$ cat src/rtl/core_ctrl_pkg.sv
// Shared control-path types and constants for the pipeline sequencing logic.
package core_ctrl_pkg;

    typedef enum logic {
        RUN     = 1'b0,
        MD_WAIT = 1'b1
    } hz_state_t;

    localparam int REG_ZERO = 0;

    // addi x0, x0, 0 -- what a flushed pipeline register loads
    localparam logic [31:0] NOP_INSN = 32'h0000_0013;

endpackage

$ cat src/rtl/sat_counter.sv
// Saturating up-counter with synchronous clear and async active-low reset.
module sat_counter #(
    parameter int W = 8
) (
    input  logic         clk,
    input  logic         rst_n,
    input  logic         clr,
    input  logic         en,
    output logic [W-1:0] cnt
);

    logic [W-1:0] cnt_q;
    logic [W-1:0] cnt_d;

    always_comb begin
        cnt_d = cnt_q;
        if (clr) begin
            cnt_d = '0;
        end else if (en && !(&cnt_q)) begin
            cnt_d = cnt_q + W'(1);
        end
    end

    always_ff @(posedge clk or negedge rst_n) begin
        if (!rst_n) begin
            cnt_q <= '0;
        end else begin
            cnt_q <= cnt_d;
        end
    end

    assign cnt = cnt_q;

endmodule

$ cat src/rtl/hazard_ctrl.sv
// Pipeline sequencing: load-use bubble, taken-branch flush, mul/div freeze.
module hazard_ctrl
    import core_ctrl_pkg::*;
#(
    parameter int REG_W      = 5,
    parameter int MD_TIMEOUT = 64,
    parameter int CNT_W      = 32
) (
    input  logic             clk,
    input  logic             rst_n,
    input  logic [REG_W-1:0] id_rs1,
    input  logic [REG_W-1:0] id_rs2,
    input  logic             id_use_rs1,
    input  logic             id_use_rs2,
    input  logic [REG_W-1:0] ex_rd,
    input  logic             ex_mem_read,
    input  logic             ex_md_valid,
    input  logic             ex_branch_taken,
    input  logic             md_done,
    output logic             pc_en,
    output logic             if_id_en,
    output logic             id_ex_en,
    output logic             ex_mem_en,
    output logic             if_id_flush,
    output logic             id_ex_flush,
    output logic             ex_mem_flush,
    output logic             pc_redirect,
    output logic             md_start,
    output logic             md_timeout_err,
    output logic [CNT_W-1:0] stall_cycles
);

    localparam int TO_W = $clog2(MD_TIMEOUT) + 1;

    hz_state_t       state_q;
    hz_state_t       state_d;
    logic            err_q;
    logic            err_d;
    logic [TO_W-1:0] to_cnt;
    logic            to_en;
    logic            to_clr;
    logic            lu;
    logic            to_hit;

    always_comb begin
        lu = ex_mem_read && (ex_rd != REG_W'(REG_ZERO)) &&
             ((id_use_rs1 && (id_rs1 == ex_rd)) ||
              (id_use_rs2 && (id_rs2 == ex_rd)));
        to_hit = (to_cnt == TO_W'(MD_TIMEOUT - 1));
    end

    always_comb begin
        pc_en        = 1'b1;
        if_id_en     = 1'b1;
        id_ex_en     = 1'b1;
        ex_mem_en    = 1'b1;
        if_id_flush  = 1'b0;
        id_ex_flush  = 1'b0;
        ex_mem_flush = 1'b0;
        pc_redirect  = 1'b0;
        md_start     = 1'b0;
        state_d      = state_q;
        err_d        = err_q;
        to_en        = 1'b0;
        to_clr       = 1'b0;
        // Held reset forces the pass-through defaults regardless of inputs
        if (rst_n) begin
            unique case (state_q)
                RUN: begin
                    if (ex_branch_taken) begin
                        pc_redirect = 1'b1;
                        if_id_flush = 1'b1;
                        id_ex_flush = 1'b1;
                    end else if (ex_md_valid) begin
                        md_start     = 1'b1;
                        pc_en        = 1'b0;
                        if_id_en     = 1'b0;
                        id_ex_en     = 1'b0;
                        ex_mem_flush = 1'b1;
                        to_clr       = 1'b1;
                        state_d      = MD_WAIT;
                    end else if (lu) begin
                        pc_en       = 1'b0;
                        if_id_en    = 1'b0;
                        id_ex_flush = 1'b1;
                    end
                end
                MD_WAIT: begin
                    pc_en    = 1'b0;
                    if_id_en = 1'b0;
                    id_ex_en = 1'b0;
                    to_en    = 1'b1;
                    if (md_done) begin
                        state_d = RUN;
                        to_clr  = 1'b1;
                    end else begin
                        ex_mem_flush = 1'b1;
                        if (to_hit) begin
                            err_d   = 1'b1;
                            state_d = RUN;
                            to_clr  = 1'b1;
                        end
                    end
                end
                default: state_d = RUN;
            endcase
        end
    end

    always_ff @(posedge clk or negedge rst_n) begin
        if (!rst_n) begin
            state_q <= RUN;
            err_q   <= 1'b0;
        end else begin
            state_q <= state_d;
            err_q   <= err_d;
        end
    end

    sat_counter #(.W(TO_W)) u_to_cnt (
        .clk   (clk),
        .rst_n (rst_n),
        .clr   (to_clr),
        .en    (to_en),
        .cnt   (to_cnt)
    );

    sat_counter #(.W(CNT_W)) u_stall_cnt (
        .clk   (clk),
        .rst_n (rst_n),
        .clr   (1'b0),
        .en    (!pc_en),
        .cnt   (stall_cycles)
    );

    assign md_timeout_err = err_q;

endmodule

$ cat config.mk
export PLATFORM = asap7
export DESIGN_NAME = hazard_ctrl
export DESIGN_NICKNAME = d
export VERILOG_FILES = /design/src/rtl/core_ctrl_pkg.sv /design/src/rtl/sat_counter.sv /design/src/rtl/hazard_ctrl.sv
export SDC_FILE = /design/constraint.sdc
export NUM_CORES = 1
export LEC_CHECK = 0
export ABC_AREA = 1
export BUFFER_PORTS_ARGS = -buffer_cell BUFx4_ASAP7_75t_R
export CORE_ASPECT_RATIO = 0.9
export CORE_MARGIN = 2
export CORE_UTILIZATION = 55
export CORNER = BC
export CTS_CLUSTER_DIAMETER = 30
export CTS_CLUSTER_SIZE = 24
export DETAILED_ROUTE_END_ITERATION = 7
export GPL_ROUTABILITY_DRIVEN = 0
export PLACE_DENSITY = 0.8
export REMOVE_ABC_BUFFERS = 1
export SLEW_MARGIN = 15
export SYNTH_ARGS = -nofsm -noshare
export SYNTH_HDL_FRONTEND = slang
export SYNTH_SLANG_ARGS = --single-unit
$ cat constraint.sdc
# times in ps, capacitances in fF
create_clock -name clk -period 330 [get_ports clk]
set_input_delay 33 -clock clk [delete_from_list [all_inputs] [get_ports clk]]
set_output_delay 33 -clock clk [all_outputs]
set_load 2 [all_outputs]
==> results of run 1 <==
## area by class of cell
type / instances / area [µm²] / share of cell area (%)
Clock buffer: 6 / 0.598 / 1.06
Tap cell: 62 / 1.81 / 3.21
Tie cell: 42 / 1.84 / 3.26
Timing Repair Buffer: 67 / 6.78 / 12.0
Clock inverter: 2 / 0.146 / 0.259
Inverter: 60 / 2.65 / 4.71
Multi-Input combinational cell: 234 / 27.0 / 47.9
Sequential cell: 41 / 15.5 / 27.6
## logic make-up after synthesis
logic type,count (synthesis)
other,1
and+or+nand+nor,117
DFF,41
buffers and inverters,73
xor gates and xnor gates,37
AOI/OAI and AO/OA,80
## per-stage QoR
stage	instances	hold WS, ps
2_1_floorplan	377	16.1
3_3_place_gp	506	39.3
3_5_place_dp	506	41.4
4_1_cts	514	11.2
5_1_grt	514	9.60
6_report	514	12.0
## final timing paths
path | from | endpoint | cells past startpoint
hold reg to reg | u_to_cnt.cnt[5]$_DFFE_PN0P_ | u_to_cnt.cnt[5]$_DFFE_PN0P_ | 1
setup reg to reg | u_stall_cnt.cnt[0]$_DFFE_PN0P_ | u_stall_cnt.cnt[17]$_DFFE_PN0P_ | 8
min in group asynchronous | rst_n | state_q$_DFFE_PN0P_ | 2
max in group asynchronous | rst_n | u_stall_cnt.cnt[14]$_DFFE_PN0P_ | 2
setup / recovery | state_q$_DFFE_PN0P_ | pc_en | 6
hold / removal | md_done | state_q$_DFFE_PN0P_ | 3
## registers in the layout (all words and copies together) (netlist names)
signal           flops
md_timeout_err       1
state_q              1
u_stall_cnt.cnt     32
u_to_cnt.cnt         7
## worst max-delay path: stages, from the launching register on
cell	delay, ps
DFFASRHQNx1	59
NOR2x1	26
INVx1	15
AND2x2	21
INVx1	8
AOI21x1	41
BUFx4	35
## synthesized netlist by cell type (2+ instances only)
library cell   n  share of area [%]
OR4x1          2               0.44
NOR3x2         2                1.3
BUFx6f         3               0.94
NOR3x1         7                2.4
AND3x1        17                3.2
NAND2x2        2               0.63
AOI21x1        4                1.0
NAND3x1        3                1.0
BUFx2          6               0.94
INVx1         58                5.5
NOR2x1        37                7.0
INVx2          2               0.25
DFFASRHQNx1   41                 33
BUFx3          4               0.75
XNOR2x2        6                2.1
AND4x1         3               0.66
OA21x2         2               0.44
XOR2x2        31                 11
NAND2x1       32                6.0
AO21x1         7                1.3
AND2x2         9                1.7
OAI21x1       64                 16
## metal layers
layer	GRT usage (%)	part of all wire, %
M7	0	0
M6	0	0
M5	1.78	3.8
M4	2.46	11
M3	12.5	47
M2	13.9	38
## power breakdown
group | total [W] | internal (W) | switching, W | leakage (nW)
clock | 0.000110 | 0.0000447 | 0.0000658 | 0.544
combinational | 0.000209 | 0.0000920 | 0.000117 | 25.9
sequential | 0.000174 | 0.000146 | 0.0000280 | 4.19
total | 0.000493 | 0.000283 | 0.000211 | 30.6
==> summary.md, run 1 <==
| Metric | Value |
|---|---|
| CP startpoint kind | `register` |
| Post-layout min period | `283 ps` |
| Total power draw | `roughly 0.00049 W` |
| CTS HTree Levels | `2` |
| Setup crit end kind | `primary output` |
| CP Max Fanout | `11` |
| Primary FF master, synth | `DFFASRHQNx1` |
| I/O Buffers | `63` |
| Worst endpoint data arrival time | `250 ps` |
| Setup ws final | `46.5 ps` |
| Die X | `approximately 14 µm` |
| Worst endpoint required time | `297 ps` |
| Final instance area | `56.3 µm²` |
| Wirelength per Cell | `1.75 µm` |
| Setup Total Neg Slack | `0 ps` |
| Largest net degree at the start of global routing | `44` |
| Initial core utilization | `57.7%` |
| PD cells | `8760 nW/µm²` |
| Worst slew margin | `between 50% and 60%` |
| Post-DP HPWL | `712 µm` |
| Final hold violations | `0` |
| Final wirelength | `900 µm` |
| Register area share after synthesis | `between 30% and 40%` |
| CTS root buf | `BUFx2` |
| Largest family of logic cells by synthesized area | `simple AND/OR/NAND/NOR gates` |
| Diode count | `0` |
| Vias per cell | `roughly 6.2` |
| Nets | `474` |
| Ratio of cells with drive above 1 in the final layout | `29.2%` |
| Hold/Removal Path Class | `input pin to register` |
| Fill cells | `~460` |
| Post-synthesis xor/xnor area fraction | `12.8%` |
| DR DRC count | `0` |
| Total Routing Usage GR | `6.30%` |
| Mapped Area | `46.4 µm²` |
| Seq cells post-synth | `between 40 and 50` |
| Final period util | `a little under nine tenths` |
| Io pins | `65` |
| Area Growth Syn to Fin | `21.3%` |
| Post-route ant nets | `0` |
| First-pass GRT wire length | `1.47 mm` |
| Synth Area per Inst | `0.133 µm²` |
| Synth unique cells | `29` |
| Post-DP Area | `55.6 µm²` |
| Total gr overflow | `0` |
| Worst slack at placement | `70.9 ps` |
| Vias in the first global route | `3040` |
| Final core utilization | `70.0%` |
| Final setup vio count | `0` |
| Setup bufs post-CTS | `0` |
| Max_cap viols | `0` |
| Skew final | `around 4.2 ps` |
| Via count | `3209` |
| M3 WL | `424 µm` |
| Commonest non-fill, non-tap cell in the layout | `OAI21x1` |
| Most frequent cells in the layout | `OAI21x1 (64), BUFx4 (63), INVx1 (58)` |
| Cts hold-fix bufs | `0` |
| Leak Pwr | `about 31 nW` |
| Max-slew violations | `0` |
| CTS Buf Count | `5` |
| Die ar. | `174 µm²` |
| Reg2Reg Setup Slack | `65 ps` |
| Drt pass-1 iters | `2` |
| RSZ-0062 raised after global routing | `no` |
| CTS sink cnt | `between 40 and 50` |
| DR WL M4 | `98 µm` |
| Compound-cell area share of the yosys netlist | `19.8%` |
| Adder-Cell Fraction of Synth Area | `0%` |
| Core Area | `80.5 µm²` |
| Clk Latency, worst-skew pair | `around 40 ps` |
| Yosys warning total | `1` |
| Cells after synthesis | `349` |
| Clock Path Buffers | `2` |
| Status | `finished, final reports clean` |
| DRT M2 WL | `342 µm` |
| DIE HEIGHT | `12.7 µm` |
| Simple-gate share of the synthesized area | `25.5%` |
| Fmax | `around 3500 MHz` |
| Worst vdd ir | `0.00276 V` |
| # rows | `31` |
| Kind of critical path | `register to primary output` |
| Initial DRC count | `61` |
| Worst Max-Slew Pin Slew | `148 ps` |
| CTS tree | `built` |
| Reg clk slew, reported paths | `~30 ps` |
| CTS-repair resized insts | `0` |
| Async SR Flop Fraction | `100%` |
Note: power is estimated with default switching activity, not from simulation.
==> inputs of run 2 (changes only) <==
CORE_MARGIN = default   (was 2)
CORE_UTILIZATION = 35   (was 55)
PLACE_DENSITY = default   (was 0.8)
==> run 2 against run 1 <==
Effect of this change: hold slack better by 0.34 ps; highest routed layer unchanged; critical path type is now register to register; die area rose by 5.0%; non-clock buffer count stayed put; sequential power hardly changed; register-to-register slack hardly changed; count of clock-buffer cells in the layout up 1; maximum frequency rose by 7.5%; via count is 2.4% lower.
==> summary.md, run 2 (synthesized netlist as in run 1, its figures left out) <==
| Metric | Value |
|---|---|
| DR WL M4 | `93 µm` |
| CP startpoint kind | `register` |
| Setup Total Neg Slack | `0 ps` |
| CTS HTree Levels | `2` |
| First-pass GRT wire length | `1.43 mm` |
| Area Growth Syn to Fin | `22.5%` |
| PD cells | `8710 nW/µm²` |
| Clk Latency, worst-skew pair | `43 ps` |
| Ratio of cells with drive above 1 in the final layout | `29.0%` |
| DRT M2 WL | `359 µm` |
| Worst slack at placement | `69.4 ps` |
| Final wirelength | `about 880 µm` |
| CTS root buf | `BUFx4` |
| Largest register FFs | `32` |
| CP Max Fanout | `30` |
| Skew final | `2.92 ps` |
| Hold/Removal Path Class | `input pin to register` |
| Clock Path Buffers | `2` |
| I/O Buffers | `63` |
| Worst slew margin | `a little over half` |
| Drt pass-1 iters | `2` |
| Post-route ant nets | `0` |
| Setup crit end kind | `register` |
| CTS sink cnt | `41` |
| Fmax | `3790 MHz` |
| Diode count | `0` |
| Setup ws final | `66.4 ps` |
| RSZ-0062 raised after global routing | `no` |
| Most frequent cells in the layout | `BUFx4 (68), OAI21x1 (64), INVx1 (58)` |
| Via count | `3133` |
| Final setup vio count | `0` |
| Initial core utilization | `between 30% and 40%` |
| Setup bufs post-CTS | `0` |
| Final core utilization | `around 44%` |
| Die ar. | `183 µm²` |
| Total power draw | `0.000496 W` |
| Kind of critical path | `register to register` |
| M3 WL | `394 µm` |
| Vias per cell | `approximately 5.9` |
| Worst vdd ir | `between 0.0015 and 0.002 V` |
| DIE HEIGHT | `12.9 µm` |
| Wirelength per Cell | `1.65 µm` |
| Status | `finished, final reports clean` |
| Leak Pwr | `between 30 and 40 nW` |
| Total Routing Usage GR | `6.10%` |
| Commonest non-fill, non-tap cell in the layout | `BUFx4` |
| Initial DRC count | `41` |
| Max-slew violations | `0` |
| Core Area | `131 µm²` |
| Io pins | `65` |
| Die X | `14.1 µm` |
| Worst endpoint required time | `about 360 ps` |
| Post-DP HPWL | `670 µm` |
| Nets | `474` |
| CTS tree | `built` |
| Largest net degree at the start of global routing | `44` |
| Total gr overflow | `0` |
| Reg clk slew, reported paths | `between 15 and 20 ps` |
| Fill cells | `between 700 and 800` |
| Final hold violations | `0` |
| Max_cap viols | `0` |
| CTS Buf Count | `5` |
| Post-placement cell count | `524` |
| Post-layout min period | `264 ps` |
| # rows | `40` |
| Vias in the first global route | `2973` |
| Final period util | `79.9%` |
| CTS-repair resized insts | `0` |
| Worst endpoint data arrival time | `roughly 290 ps` |
| Cts hold-fix bufs | `0` |
| DR DRC count | `0` |
| Fin cells | `roughly 530` |
| Worst Max-Slew Pin Slew | `149 ps` |
==> run 2: cell types whose count changed in the layout (fill, tap and decap cells not counted) <==
cell | previous run | this run
BUFx8 | 0 | 1
BUFx12 | 1 | 0
BUFx4 | 63 | 68
INVx3 | 2 | 0
BUFx2 | 5 | 1
==> run 2: worst paths after layout <==
kind                                           startpoint                              end  slack [ps]  cells after the start
max reg2reg                u_stall_cnt.cnt[0]$_DFFE_PN0P_  u_stall_cnt.cnt[30]$_DFFE_PN0P_          66                      8
min reg2reg                   u_to_cnt.cnt[5]$_DFFE_PN0P_      u_to_cnt.cnt[5]$_DFFE_PN0P_          40                      1
max                        u_stall_cnt.cnt[0]$_DFFE_PN0P_  u_stall_cnt.cnt[30]$_DFFE_PN0P_          66                      8
max in group asynchronous                           rst_n  u_stall_cnt.cnt[11]$_DFFE_PN0P_         285                      2
min in group asynchronous                           rst_n      u_to_cnt.cnt[1]$_DFFE_PN0P_          18                      2
min                                               md_done       md_timeout_err$_DFFE_PN0P_          12                      3
==> run 2: through the flow <==
step / cell area (µm²) / hold slack, ps
2_1_floorplan: 47.0 / 16.1
3_3_place_gp: 56.1 / 39.5
3_5_place_dp: 56.1 / 39.7
4_1_cts: 56.9 / 11.5
5_1_grt: 56.9 / 12.4
6_report: 56.9 / 12.4
==> run 2: worst max-delay path: stages (launching register included) <==
cell	delay [ps]
DFFASRHQNx1	63
NOR2x2	19
NAND2x2	17
NOR3x2	21
NAND3x2	23
NOR3x2	13
INVx2	12
NAND2x2	46
OAI21x1	23
==> run 2: power by group <==
part,internal [W],total [W],switching [W]
Combinational,0.0000916,0.000207,0.000116
Sequential,0.000146,0.000174,0.0000274
Clock,0.0000539,0.000114,0.0000603
==> run 2: per-layer routing <==
metal / global-route usage, % / part of all wire [%]
M7: 0 / 0
M6: 0 / 0
M5: 1.68 / 3.1
M4: 3.06 / 11
M3: 11.3 / 45
M2: 14.1 / 41
==> run 2: cell type report <==
class / instances / area [µm²] / share of cell area, %
repair buffers: 67 / 6.78 / 11.9
flip-flops and latches: 41 / 15.5 / 27.3
multi-input cells: 234 / 27.0 / 47.4
tie cells: 42 / 1.84 / 3.23
inverters: 60 / 2.65 / 4.67
clock buffers: 7 / 0.758 / 1.33
well taps: 80 / 2.33 / 4.10
